### src/rtl/dp_ctrl_pkg.sv
// dp_ctrl_pkg: shared types and constants for the dp_pipe_ctrl sequencer.
// Holds the decoded instruction bundle, stage bundle and forwarding selects.
package dp_ctrl_pkg;

    localparam int DP_NREG   = 16;
    localparam int DP_PC_REG = 15;
    localparam int DP_AW     = $clog2(DP_NREG);

    typedef logic [DP_AW-1:0] reg_t;

    localparam logic [1:0] FWD_REG = 2'b00;
    localparam logic [1:0] FWD_ALU = 2'b01;
    localparam logic [1:0] FWD_PC  = 2'b11;

    // src_used bit positions
    localparam int SRC_RN = 0;
    localparam int SRC_RM = 1;
    localparam int SRC_RS = 2;

    typedef struct packed {
        reg_t        rd;
        reg_t        rn;
        reg_t        rm;
        reg_t        rs;
        logic [2:0]  ALU_op;
        logic [1:0]  shift_op;
        logic        use_imm;
        logic [31:0] imm;
        logic [31:0] shift_imm;
        logic        use_rs;
        logic        zero_a;
        logic        no_shift;
        logic        set_flags;
        logic        wb_en;
        logic        is_load;
        logic [2:0]  src_used;
    } dp_instr_t;

    localparam int INSTR_W = $bits(dp_instr_t);

    typedef struct packed {
        logic      valid;
        dp_instr_t ins;
    } dp_stage_t;

    // True when stage s will write register src.
    function automatic logic wr_hit(input dp_stage_t s, input reg_t src);
        return s.valid & s.ins.wb_en & (s.ins.rd == src);
    endfunction

endpackage

### src/rtl/dp_hazard_unit.sv
// dp_hazard_unit: combinational RAW detection and forwarding select logic.
// Ports: i_instr (issuing), i_ex/i_mem/i_wb (stage regs); o_sel_a/b/s, o_stall.
import dp_ctrl_pkg::*;

module dp_hazard_unit #(
    parameter int PC_REG = DP_PC_REG
) (
    input  dp_instr_t  i_instr,
    input  dp_stage_t  i_ex,
    input  dp_stage_t  i_mem,
    input  dp_stage_t  i_wb,
    output logic [1:0] o_sel_a,
    output logic [1:0] o_sel_b,
    output logic [1:0] o_sel_s,
    output logic       o_stall
);

    localparam reg_t PC = reg_t'(PC_REG);

    logic [2:0] w_hz;
    logic       w_unused;

    // Only a non-load result is available on ALU_out in EX.
    function automatic logic [1:0] fwd(
        input reg_t      src,
        input logic      pc_ok,
        input dp_stage_t ex
    );
        if (pc_ok && src == PC)
            return FWD_PC;
        if (wr_hit(ex, src) && !ex.ins.is_load)
            return FWD_ALU;
        return FWD_REG;
    endfunction

    // A load in EX, or any pending write in MEM/WB, cannot be bypassed
    // (the regfile has no write-through), so the source must wait.
    function automatic logic hazard(
        input reg_t      src,
        input logic      used,
        input logic      pc_exempt,
        input dp_stage_t ex,
        input dp_stage_t mem,
        input dp_stage_t wb
    );
        logic late;
        late = (wr_hit(ex, src) & ex.ins.is_load)
             | wr_hit(mem, src)
             | wr_hit(wb, src);
        return used & !(pc_exempt && src == PC) & late;
    endfunction

    assign o_sel_a = fwd(i_instr.rn, 1'b1, i_ex);
    assign o_sel_b = fwd(i_instr.rm, 1'b0, i_ex);
    assign o_sel_s = fwd(i_instr.rs, 1'b0, i_ex);

    assign w_hz[SRC_RN] = hazard(i_instr.rn,
                                 i_instr.src_used[SRC_RN], 1'b1,
                                 i_ex, i_mem, i_wb);
    assign w_hz[SRC_RM] = hazard(i_instr.rm,
                                 i_instr.src_used[SRC_RM], 1'b0,
                                 i_ex, i_mem, i_wb);
    assign w_hz[SRC_RS] = hazard(i_instr.rs,
                                 i_instr.src_used[SRC_RS], 1'b0,
                                 i_ex, i_mem, i_wb);

    assign o_stall = |w_hz;

    // Most instruction fields are irrelevant to hazard detection.
    assign w_unused = ^{i_instr, i_ex, i_mem, i_wb};

endmodule

### src/rtl/dp_pipe_ctrl.sv
// dp_pipe_ctrl: in-order ISSUE/EX/MEM/WB sequencer driving datapath controls.
// Ports: handshake, flush, regfile addrs, fwd selects, EX/MEM/WB enables.
// Optional DP_PERF_CNT_EN adds retire_cnt / stall_cnt counters.
import dp_ctrl_pkg::*;

module dp_pipe_ctrl #(
    parameter int NREG   = DP_NREG,
    parameter int PC_REG = DP_PC_REG
) (
    input  logic                    clk,
    input  logic                    rst,
    input  logic                    in_valid,
    output logic                    in_ready,
    input  logic [INSTR_W-1:0]      instr,
    input  logic                    flush,
    output logic [$clog2(NREG)-1:0] A_addr,
    output logic [$clog2(NREG)-1:0] B_addr,
    output logic [$clog2(NREG)-1:0] shift_addr,
    output logic [1:0]              sel_A_in,
    output logic [1:0]              sel_B_in,
    output logic [1:0]              sel_shift_in,
    output logic                    en_A,
    output logic                    en_B,
    output logic                    en_S,
    output logic                    sel_shift,
    output logic [2:0]              ALU_op,
    output logic [1:0]              shift_op,
    output logic                    sel_A,
    output logic                    sel_B,
    output logic                    sel_post_shift,
    output logic                    en_out1,
    output logic                    en_status1,
    output logic [31:0]             imme_data,
    output logic [31:0]             shift_imme,
    output logic                    en_out2,
    output logic                    en_status2,
    output logic [$clog2(NREG)-1:0] w_addr1,
    output logic                    w_en1,
    output logic                    sel_w_data,
    output logic                    busy
`ifdef DP_PERF_CNT_EN
    ,
    output logic [31:0]             retire_cnt,
    output logic [31:0]             stall_cnt
`endif
);

    dp_instr_t  w_in;
    dp_stage_t  r_ex;
    dp_stage_t  r_mem;
    dp_stage_t  r_wb;
    logic       w_stall;
    logic       w_fire;
    logic       w_exv;
    logic [1:0] w_sel_a;
    logic [1:0] w_sel_b;
    logic [1:0] w_sel_s;

    assign w_in = dp_instr_t'(instr);

    dp_hazard_unit #(
        .PC_REG (PC_REG)
    ) u_hazard (
        .i_instr (w_in),
        .i_ex    (r_ex),
        .i_mem   (r_mem),
        .i_wb    (r_wb),
        .o_sel_a (w_sel_a),
        .o_sel_b (w_sel_b),
        .o_sel_s (w_sel_s),
        .o_stall (w_stall)
    );

    assign in_ready = !rst & !w_stall & !flush;
    assign w_fire   = in_valid & in_ready;

    // Stage advance; a flushed EX entry moves on as a bubble.
    always_ff @(posedge clk or posedge rst) begin
        if (rst) begin
            r_ex  <= '0;
            r_mem <= '0;
            r_wb  <= '0;
        end else begin
            r_wb        <= r_mem;
            r_mem       <= r_ex;
            r_mem.valid <= r_ex.valid & !flush;
            r_ex.valid  <= w_fire;
            if (w_fire)
                r_ex.ins <= w_in;
        end
    end

    // ISSUE stage
    assign A_addr     = w_in.rn;
    assign B_addr     = w_in.rm;
    assign shift_addr = w_in.rs;
    assign en_A       = w_fire;
    assign en_B       = w_fire;
    assign en_S       = w_fire & w_in.use_rs;
    assign sel_shift  = !rst & w_in.use_rs;
    assign shift_imme = w_in.shift_imm;

    // Selects are held at register-file path while in reset.
    assign sel_A_in     = rst ? FWD_REG : w_sel_a;
    assign sel_B_in     = rst ? FWD_REG : w_sel_b;
    assign sel_shift_in = rst ? FWD_REG : w_sel_s;

    // EX stage
    assign w_exv          = r_ex.valid;
    assign ALU_op         = w_exv ? r_ex.ins.ALU_op   : '0;
    assign shift_op       = w_exv ? r_ex.ins.shift_op : '0;
    assign sel_A          = w_exv & r_ex.ins.zero_a;
    assign sel_B          = w_exv & r_ex.ins.use_imm;
    assign sel_post_shift = w_exv & r_ex.ins.no_shift;
    assign imme_data      = w_exv ? r_ex.ins.imm : '0;
    assign en_out1        = w_exv;
    assign en_status1     = w_exv & r_ex.ins.set_flags;

    // MEM stage
    assign en_out2    = r_mem.valid;
    assign en_status2 = r_mem.valid & r_mem.ins.set_flags;

    // WB stage
    assign w_en1      = r_wb.valid & r_wb.ins.wb_en;
    assign w_addr1    = r_wb.valid ? r_wb.ins.rd : '0;
    assign sel_w_data = r_wb.valid & r_wb.ins.is_load;

    assign busy = r_ex.valid | r_mem.valid | r_wb.valid;

`ifdef DP_PERF_CNT_EN
    logic r_unused_perf;

    // Every valid WB entry retires, writing or not.
    always_ff @(posedge clk or posedge rst) begin
        if (rst) begin
            retire_cnt    <= '0;
            stall_cnt     <= '0;
            r_unused_perf <= 1'b0;
        end else begin
            r_unused_perf <= 1'b0;
            if (r_wb.valid)
                retire_cnt <= retire_cnt + 32'd1;
            if (in_valid & !in_ready & !flush)
                stall_cnt <= stall_cnt + 32'd1;
        end
    end
`endif

endmodule

### config.mk
export PLATFORM = asap7
export DESIGN_NAME = dp_pipe_ctrl
export DESIGN_NICKNAME = d
export VERILOG_FILES = /design/src/rtl/dp_ctrl_pkg.sv /design/src/rtl/dp_hazard_unit.sv /design/src/rtl/dp_pipe_ctrl.sv
export SDC_FILE = /design/constraint.sdc
export NUM_CORES = 1
export LEC_CHECK = 0
export ABC_AREA = 1
export BUFFER_PORTS_ARGS = -buffer_cell BUFx2_ASAP7_75t_R
export CORE_MARGIN = 1.5
export CORE_UTILIZATION = 60
export CORNER = BC
export CTS_CLUSTER_SIZE = 28
export DETAILED_ROUTE_END_ITERATION = 10
export PLACE_DENSITY = 0.8
export SYNTH_ARGS = -nofsm -noshare
export SYNTH_HDL_FRONTEND = slang
export SYNTH_HIERARCHICAL = 1
export SYNTH_MINIMUM_KEEP_SIZE = 0
export SYNTH_SLANG_ARGS = --single-unit
### constraint.sdc
# times in ps, capacitances in fF
create_clock -name clk -period 1215 [get_ports clk]
set_input_delay 121.5 -clock clk [delete_from_list [all_inputs] [get_ports clk]]
set_output_delay 121.5 -clock clk [all_outputs]
set_load 2 [all_outputs]
Word-level counts from Yosys, hierarchy flattened
Index checks and enable logic that the tools add are counted.

cells by class
  bitwise gates (word level) = 39
  eq/ne operators = 10
  mux-type cells = 20
  reduce and logical (&&, ||, !) cells = 9

operators with widths
  cell                                        count
  4-bit equality test                         9
  32-bit 2-to-1 mux                           1
  1-bit bitwise AND                           31
  2-bit 2-to-1 mux                            12
  1-bit bitwise OR                            8
  1-bit zero test                             5
  1-bit 2-to-1 mux                            5
  4-bit equality test, second input constant  1
  4-bit 2-to-1 mux                            1
  1-bit logical AND                           3
  3-bit 2-to-1 mux                            1
  3-bit OR reduction                          1

storage, ports and cells
  input port bits = 99
  logic and storage cells = 98
  bits in registers = 63
  output and inout port bits = 106

Depth between registers and ports, before layout
Gate-level depths: netlist of the first run.

  depth after elaboration = 12
  depth in mapped cells = 15
  gate-level depth less buffers = 12

Hierarchy
The synthesis of the first run kept the hierarchy.

modules (own cells, without submodules)
  module          area an instance (µm²)  cells an instance  instances  seq. area each (µm²)
  dp_pipe_ctrl    169.872                 1021               1          109.175
  dp_hazard_unit  11.635                  91                 1          0.000

Worst setup path before layout of the first run
OpenSTA, ideal clock, no wires.

  kind = input-to-output
  start = in rst
  end = out sel_A_in[0]
  setup slack = 268.2 ps
  buffers on the path = 1
  cell stages on the path = 3
  arrival time = 825.3 ps
  data required time = 1093.5 ps
  cell sequence = BUFx3 INVx1 AND2x2

on the way
  cells in the longest elaborated chain, start to end = 1

RTL lines
  element           line                 source
  start, declared   dp_pipe_ctrl.sv:11   input logic rst,
  2-bit 2-to-1 mux  dp_pipe_ctrl.sv:104  assign sel_A_in = rst ? FWD_REG : w_sel_a;
  end, declared     dp_pipe_ctrl.sv:19   output logic [1:0] sel_A_in,

Every way passes these cells.

Worst setup path in the final report of the first run
  start = reg r_ex (netlist bit en_out1)
  end = out en_S

on the way
  cells in the longest elaborated chain, start to end = 12

RTL lines
  element                             line                  source
  start, declared                     dp_pipe_ctrl.sv:49    dp_stage_t r_ex;
  1-bit bitwise AND (*)               dp_ctrl_pkg.sv:48     return s.valid & s.ins.wb_en & (s.ins.rd == src);
  1-bit bitwise AND                   dp_ctrl_pkg.sv:48
  1-bit bitwise AND                   dp_hazard_unit.sv:47  late = (wr_hit(ex, src) & ex.ins.is_load)
  1-bit bitwise OR                    dp_hazard_unit.sv:48  | wr_hit(mem, src)
  1-bit bitwise OR                    dp_hazard_unit.sv:49  | wr_hit(wb, src);
  1-bit bitwise AND                   dp_hazard_unit.sv:50  return used & !(pc_exempt && src == PC) & late;
  3-bit OR reduction (*)              dp_hazard_unit.sv:67  assign o_stall = |w_hz;
  named net w_stall                   dp_pipe_ctrl.sv:52    logic w_stall;
  1-bit zero test (*)                 dp_pipe_ctrl.sv:74    assign in_ready = !rst & !w_stall & !flush;
  1-bit bitwise AND (*) (2 in a row)  dp_pipe_ctrl.sv:74
  1-bit bitwise AND (*)               dp_pipe_ctrl.sv:75    assign w_fire = in_valid & in_ready;
  1-bit bitwise AND (*)               dp_pipe_ctrl.sv:99    assign en_S = w_fire & w_in.use_rs;
  end, declared                       dp_pipe_ctrl.sv:24    output logic en_S,

The timed path passes the listed nets; every way through them passes the cells marked *.

==> results of run 1 <==
worst max-delay path, stage by stage (launching register included):
cell and delay [ps]:
DFFASRHQNx1 40, BUFx3 39, INVx1 32, AND2x4 20
INVx1 7, NOR2x1 12, NAND2x2 9, NOR3x1 10
OAI21x1 9, NAND3x1 19, NOR3x2 47, BUFx3 58
NAND3x1 25, INVx1 8, BUFx2 16
power groups by stage:
stage	clock (W)	sequential, W	combinational, W
2_1_floorplan	0	0.0000863	0.0000693
3_3_place_gp	0	0.0000869	0.0000763
3_5_place_dp	0	0.0000872	0.0000772
4_1_cts	0.0000577	0.0000856	0.0000775
5_1_grt	0.0000602	0.0000862	0.0000810
6_report	0.0000572	0.0000855	0.0000772
per-layer routing:
layer / global-route usage / vias to the layer above
M5: 0.0356 / 18
M3: 0.160 / 326
M7: 0 / -
M6: 0.00374 / 0
M1: - / 1662
M2: 0.194 / 2432
M4: 0.0550 / 116
layout make-up:
| class | count | area share |
|---|---|---|
| clock buffers | 11 | 0.0157 |
| clock inverters | 5 | 0.00485 |
| inverters | 72 | 0.0407 |
| multi-input cells | 284 | 0.435 |
| flip-flops and latches | 63 | 0.306 |
| well taps | 78 | 0.0291 |
| tie cells | 65 | 0.0364 |
| repair buffers | 141 | 0.132 |
final timing paths:
check                                    from                    to  slack (ps)  depth (start not counted)
min                        r_mem[3]$_DFF_PP0_     r_wb[3]$_DFF_PP0_          31                          1
max                         en_out1$_DFF_PP0_                  en_S         667                         14
min reg2reg                r_mem[3]$_DFF_PP0_     r_wb[3]$_DFF_PP0_          31                          1
min in group asynchronous                 rst    r_wb[92]$_DFF_PP0_         123                          2
max reg2reg                 en_out1$_DFF_PP0_  r_ex[94]$_DFFE_PP0P_         829                         13
max in group asynchronous                 rst  r_ex[75]$_DFFE_PP0P_        1032                          2
cells in the final DEF, fill, tap and decap left out, types with 2 or more instances in the layout:
master	count
BUFx3	3
INVx2	2
TIELOx1	2
XOR2x1	6
BUFx4	9
BUFx2	139
NAND3x1	56
AND4x1	2
DFFASRHQNx1	63
OAI21x1	50
NAND2x1	54
NAND2x2	2
NOR2x1	66
INVx1	70
AND2x2	8
NOR3x1	4
XOR2x2	25
XNOR2x2	3
INVx3	4
TIEHIx1	63
per-stage QoR:
| stage | cell area, sq um | std cells | utilization |
|---|---|---|---|
| 3_3_place_gp | 76.5 | 703 | 0.683 |
| 3_5_place_dp | 76.5 | 703 | 0.683 |
| 6_report | 78.1 | 719 | 0.697 |
| 5_1_grt | 78.1 | 719 | 0.697 |
| 4_1_cts | 78.1 | 719 | 0.697 |
| 2_1_floorplan | 70.9 | 571 | - |
sequential cells by signal, summed over array words and instances, names as in the netlist:
register / flops
r_ex: 47
r_mem: 7
r_wb: 7
en_out1: 1
en_out2: 1
==> results.toml, run 1 <==
[status]
status = "complete, no violations"

[route]
wl_m3_um = 589
wl_per_cell_um = 1.87
drt_wl_total_um = 1350
drc = 0
drt_iter0_markers = 79
routed.top_layer = "M6"
dr_wl_m4_um = 193
postRouteAntennaNets = 0
m2_length_um = 474
viasPerCell = 6.33
vias = 4554
drt_pass1_iterations = 2

[cells_and_area]
drive_above_1_share = 0.314
area_growth_pct = 14.7
final_nets = 735
multi_input_area_sq_um = 34.0
seqCellArea_sq_um = 23.9
n_fill_cell = 605
antenna_cells = 0

[synthesis]
ys_warn_count = 33
synth_cells = 508
synth_area_sq_um = 68.1
syn_avg_cell_area_sq_um = 0.134

[clock_tree]
ctsResizeCount = 0
h-tree-depth = 3
hold_buffers = 0
path_clk_slew_ps = 17
cts_buffers = 9
insertion_delay_ps = 47
cts-root-buf = "BUFx4"
cts_tree = "done"
clockBufferDepth = 2
postCtsSetupBuffers = 0
cts.sinks = 63

[hold_path]
hold_path.class = "reg2reg"

[placement]
io_buffers = 138
pre_cts_slack_ps = 700
hpwl_um = 1000
gp_congestion = 0.546

[timing]
fin_hold_ws_ps = 31.0
setup_ws_ps = 667
finalCriticalPeriod_ps = 548
max_freq_mhz = 1820
max-slew-margin-rel = 0.236
report.final.slew_viol_count = 0
rsz0062_at_grt = "false"
finalSetupTns_ps = 0
finalHoldViolCount = 0
finalSetupViolations = 0
fin_worst_skew_ps = 3.25
tightest_slew_ps = 244
finalCritPeriodShare = 0.451

[setup_path]
cp.arrival_ps = 427
critPathKind = "reg2out"
end_kind = "output pin"
required_ps = 1094
start_kind = "register"
worst-path-max-fanout = 43

[floorplanning]
initial_core_util = 0.608
core_area_sq_um = 112
io_pins = 205
num_rows = 39
dieArea_sq_um = 186
die_y_um = 13.7
fp.dieW_um = 13.7

[power_and_ir_drop]
power_density_nw_per_um2 = 2820
p_leak_nw = 38.8
p_comb_frac = 0.351
switchingPower_w = 0.0000844
p_int_w = 0.000136
irDropWorstVdd_mv = 1.18
p_total_w = 0.000220
swShare = 0.383
seqPwrFrac = 0.389
pwr-share-clk = 0.260

[grt]
grt_pass1_wl_um = 2100
grt_remaining_overflow = 0
grt_max_degree = 71
grt_use_total = 0.0897
grt_pass1_vias = 4154

[job]
cap_violations = 0
Power figures use the tool's default switching activity.
==> run 2: changes to the inputs <==
==> constraint.sdc (replaced) <==
# times in ps, capacitances in fF
create_clock -name clk -period 530 [get_ports clk]
set_input_delay 53 -clock clk [delete_from_list [all_inputs] [get_ports clk]]
set_output_delay 53 -clock clk [all_outputs]
set_load 2 [all_outputs]
==> run 2 against run 1 <==
  * Die area stayed put
  * Final area is 0.41% higher
  * Cell count is 0.14% higher
  * Critical path depth down 3
  * Total power rose by 140%
  * Non-clock buffer count grew 1
  * Clock skew decreased by 0.10 ps
  * First-iteration DRC count fell by 16%
  * Setup slack got worse by 500 ps
  * Wire length grew 0.15%
  * Sequential power is 130% higher
==> results.toml, run 2 (synthesis results as in run 1) <==
[status]
status = "complete, no violations"

[clock_tree]
cts_buffers = 9
hold_buffers = 0
cts_tree = "done"
path_clk_slew_ps = 17
ctsResizeCount = 0
postCtsSetupBuffers = 0
insertion_delay_ps = 47
clockBufferDepth = 2
cts.sinks = 63
cts-root-buf = "BUFx4"
h-tree-depth = 3

[timing]
fin_worst_skew_ps = 3.14
finalCritPeriodShare = 0.681
finalSetupTns_ps = 0
finalCriticalPeriod_ps = 361
finalSetupViolations = 0
tightest_slew_ps = 225
max_freq_mhz = 2770
report.final.slew_viol_count = 0
rsz0062_at_grt = "false"
setup_ws_ps = 169
finalHoldViolCount = 0
max-slew-margin-rel = 0.297

[hold_path]
hold_path.class = "in2reg"
hp-start = "flush"
holdPathStages = 2
hold_end = "en_out2$_DFF_PP0_"

[placement]
io_buffers = 138
gp_congestion = 0.543
hpwl_um = 1040
pre_cts_slack_ps = 211

[route]
wl_per_cell_um = 1.88
drt_iter0_markers = 66
dr_wl_m4_um = 187
m2_length_um = 473
viasPerCell = 6.27
postRouteAntennaNets = 0
wl_m3_um = 616
drt_wl_total_um = 1350
vias = 4512
drt_pass1_iterations = 4
drc = 0

[setup_path]
startpoint = "r_wb[95]$_DFF_PP0_"
reg2reg_depth = 11
reg2reg_slack_ps = 201
required_ps = 477
reg2reg_to = "r_ex[91]$_DFFE_PP0P_"
start_kind = "register"
cp.arrival_ps = 308
r2r-start = "r_wb[95]$_DFF_PP0_"
critPathKind = "reg2out"
end_kind = "output pin"
worst-path-max-fanout = 18

[power_and_ir_drop]
p_leak_nw = 39.2
p_comb_frac = 0.341
switchingPower_w = 0.000196
irDropWorstVdd_mv = 3.02
seqPwrFrac = 0.378
pwr-share-clk = 0.280
power_density_nw_per_um2 = 6610
p_int_w = 0.000322
swShare = 0.378

[cells_and_area]
final_cell_mix = "BUFx2 (138), INVx1 (70), NOR2x1 (66), DFFASRHQNx1 (63), TIEHIx1 (63)"
seqCellArea_sq_um = 23.9
area_growth_pct = 15.1
final_nets = 736
reg_top3 = "r_ex: 47 flops, r_mem: 7 flops, r_wb: 7 flops"
largest-register = "r_ex"
n_fill_cell = 610
antenna_cells = 0
multi_input_area_sq_um = 34.0
layout_commonest_cell = "BUFx2"
drive_above_1_share = 0.315
largest_register_ffs = 47

[job]
cap_violations = 0

[floorplanning]
fp.dieW_um = 13.7
die_y_um = 13.7
io_pins = 205
initial_core_util = 0.608
core_area_sq_um = 112
num_rows = 39
dieArea_sq_um = 186

[grt]
grt_max_degree = 57
grt_pass1_wl_um = 2130
grt_use_total = 0.0898
grt_pass1_vias = 4279
grt_remaining_overflow = 0
-- run 2: worst max-delay path by stage --
stage	slack, ps	to	cells past startpoint
4_1_cts	172	en_A	11
6_report	169	en_S	11
3_5_place_dp	211	r_ex[45]$_DFFE_PP0P_	11
3_3_place_gp	215	r_ex[49]$_DFFE_PP0P_	11
5_1_grt	156	en_S	11
2_1_floorplan	225	sel_A_in[0]	3
-- run 2: critical path, cell delays in order (launching register included) --
cell and delay [ps]:
DFFASRHQNx1 65, INVx1 20, NAND2x1 11, NOR2x1 11, NAND3x1 10, NAND2x1 12
OAI21x1 9, NAND3x1 21, NOR3x2 43, NAND3x1 22, INVx1 8, BUFx2 16
-- run 2: routing by layer --
layer / global-route usage / part of all wire / vias up
M2: 0.191 / 0.35 / 2414
M6: 0.00374 / 0.0022 / 0
M3: 0.169 / 0.46 / 295
M7: 0 / 0 / -
M5: 0.0310 / 0.050 / 18
M1: - / - / 1665
M4: 0.0500 / 0.14 / 120
-- run 2: power groups by stage --
stage               clock, W  sequential [W]  combinational (W)
CTS                 0.000146        0.000196           0.000178
global placement           0        0.000200           0.000175
detailed placement         0        0.000200           0.000177
finish              0.000145        0.000196           0.000177
floorplan                  0        0.000198           0.000159
global route        0.000152        0.000198           0.000186
-- run 2: per-stage QoR --
stage | cells | area, sq um | power, W | hold WS [ps] | util
5_1_grt | 720 | 78.4 | 0.000535 | 14.3 | 0.700
6_report | 720 | 78.4 | 0.000519 | 16.7 | 0.700
4_1_cts | 720 | 78.4 | 0.000520 | 15.9 | 0.700
3_5_place_dp | 704 | 76.6 | 0.000377 | 31.1 | 0.684
3_3_place_gp | 704 | 76.6 | 0.000374 | 30.9 | 0.684
2_1_floorplan | 571 | 70.9 | 0.000357 | 30.8 | -
-- run 2: layout make-up --
type | instances | area share
Timing Repair Buffer | 142 | 0.133
Inverter | 72 | 0.0405
Sequential cell | 63 | 0.305
Multi-Input combinational cell | 284 | 0.434
Tap cell | 78 | 0.0290
Clock inverter | 5 | 0.00576
Clock buffer | 11 | 0.0177
Tie cell | 65 | 0.0363
==> run 3: changes to the inputs <==
==> constraint.sdc (replaced) <==
# times in ps, capacitances in fF
create_clock -name clk -period 345 [get_ports clk]
set_input_delay 34.5 -clock clk [delete_from_list [all_inputs] [get_ports clk]]
set_output_delay 34.5 -clock clk [all_outputs]
set_load 2 [all_outputs]
==> run 3 against run 2 <==
  * Total power up 54%
  * Clock power up 52%
  * Cell count up 1.5%
  * Utilization up 0.95 points
  * Critical endpoint is now in_ready
  * Largest cell class unchanged
  * Largest power group unchanged
==> results.toml, run 3 (synthesis results as in run 1) <==
[timing]
rsz0062_at_grt = "false"
report.final.slew_viol_count = 0
finalSetupViolations = 0
tightest_slew_ps = 170
max_freq_mhz = 3170
finalSetupTns_ps = 0
fin_worst_skew_ps = 2.88
max-slew-margin-rel = 0.467
finalCriticalPeriod_ps = 316
finalCritPeriodShare = 0.915
finalHoldViolCount = 0
setup_ws_ps = 29.3

[clock_tree]
cts-root-buf = "BUFx4"
h-tree-depth = 3
ctsResizeCount = 0
cts_tree = "done"
cts.sinks = 63
insertion_delay_ps = 46
clockBufferDepth = 2
cts_buffers = 9
path_clk_slew_ps = 17

[cells_and_area]
area_growth_pct = 16.7
antenna_cells = 0
largest-register = "r_ex"
n_fill_cell = 594
final_nets = 748
drive_above_1_share = 0.326
multi_input_area_sq_um = 34.0
largest_register_ffs = 47
utilization = 0.710
final_cell_mix = "BUFx2 (142), INVx1 (70), NOR2x1 (66), DFFASRHQNx1 (63), TIEHIx1 (63)"
reg_top3 = "r_ex: 47 flops, r_mem: 7 flops, r_wb: 7 flops"
seqCellArea_sq_um = 23.9
layout_commonest_cell = "BUFx2"

[setup_path]
cpPeakStageDelay_ps = 40
critPathKind = "reg2out"
start_kind = "register"
required_ps = 311
cp.arrival_ps = 281
worst-path-max-fanout = 23
crit_buf_inv = 3
path_cells = "INVx1 > XOR2x2 > NOR2x1 > AND4x1 > OAI21x1 > NAND3x1 > NOR3x2 > BUFx6f > BUFx2"
crit_slowest_cell = "DFFASRHQNx1"
cpLargestDelayFamily = "buffers and inverters"
end_kind = "output pin"

[grt]
grt_use_total = 0.0935
grt_max_degree = 46
grt_pass1_vias = 4421
grt_remaining_overflow = 0
grt_pass1_wl_um = 2180

[power_and_ir_drop]
irDropWorstVdd_mv = 4.47
switchingPower_w = 0.000290
swShare = 0.364
pwr-share-clk = 0.277
p_leak_nw = 40.1
p_int_w = 0.000508
seqPwrFrac = 0.377
p_comb_frac = 0.346
power_density_nw_per_um2 = 10000

[job]
cap_violations = 0

[placement]
io_buffers = 138
pre_cts_slack_ps = 55.3
gp_congestion = 0.546
hpwl_um = 1080

[floorplanning]
core_area_sq_um = 112
dieArea_sq_um = 186
num_rows = 39
die_y_um = 13.7
fp.dieW_um = 13.7
initial_core_util = 0.608
io_pins = 205

[route]
drc = 0
drt_pass1_iterations = 3
drt_iter0_markers = 46
viasPerCell = 6.24
wl_per_cell_um = 1.94
postRouteAntennaNets = 0
drt_wl_total_um = 1420
vias = 4558

[status]
status = "complete, no violations"

[hold_path]
hold_path.class = "in2reg"
## run 3: cell count changes in the layout (fill, tap and decap cells not counted), sizes merged
cell  previous run  this run
BUF            153       167
INV             77        74
## run 3: worst paths after layout
| check | startpoint | slack [ps] | end | depth (start not counted) |
|---|---|---|---|---|
| worst max-delay path | r_ex[92]$_DFFE_PP0P_ | 29 | in_ready | 9 |
| worst min-delay path | instr[48] | 3 | r_ex[48]$_DFFE_PP0P_ | 3 |
| min in group asynchronous | rst | 13 | r_wb[92]$_DFF_PP0_ | 2 |
| max in group asynchronous | rst | 242 | r_ex[73]$_DFFE_PP0P_ | 3 |
| worst min register to register | r_mem[3]$_DFF_PP0_ | 31 | r_wb[3]$_DFF_PP0_ | 1 |
| worst max register to register | r_ex[92]$_DFFE_PP0P_ | 70 | r_ex[75]$_DFFE_PP0P_ | 11 |
## run 3: worst min-delay path, cell delays in order
cell,delay [ps]
BUFx2,12
NAND3x1,10
NAND2x1,6
## run 3: final cells by class
cell class / instances / area share
clock inverter: 2 / 0.00183
multi-input combinational: 284 / 0.428
clock buffer: 13 / 0.0205
sequential: 63 / 0.300
tie: 65 / 0.0358
timing repair buffer: 154 / 0.145
inverter: 72 / 0.0400
tap: 78 / 0.0286
## run 3: stage by stage
stage	std cells	hold slack, ps	area [sq um]	power, W
after floorplan	571	29.0	70.9	0.000548
after global placement	709	31.1	77.1	0.000575
after detailed placement	709	32.4	77.1	0.000580
after CTS	725	1.41	79.0	0.000799
after global routing	731	0.0743	79.5	0.000824
final	731	2.58	79.5	0.000798
## run 3: timing repair
item / in CTS / in global routing
setup buffers: 0 / 4
hold buffers: 1 / 2
endpoints found under the hold margin: 1 / 2
endpoints found under the setup margin: 0 / 1
## run 3: power by group through the flow
stage               logic (W)  registers, W  clock network [W]
floorplan            0.000244      0.000304                  0
global placement     0.000270      0.000306                  0
detailed placement   0.000274      0.000307                  0
CTS                  0.000275      0.000301           0.000223
global route         0.000289      0.000303           0.000232
finish               0.000276      0.000301           0.000221
## run 3: routing by layer
metal  up-vias  wire length, um  GRT usage
M1        1688                -          -
M2        2424              497      0.200
M3         316              641      0.175
M4         112              184     0.0453
M5          18               92     0.0401
M6           0                3    0.00374
M7           -                0          0
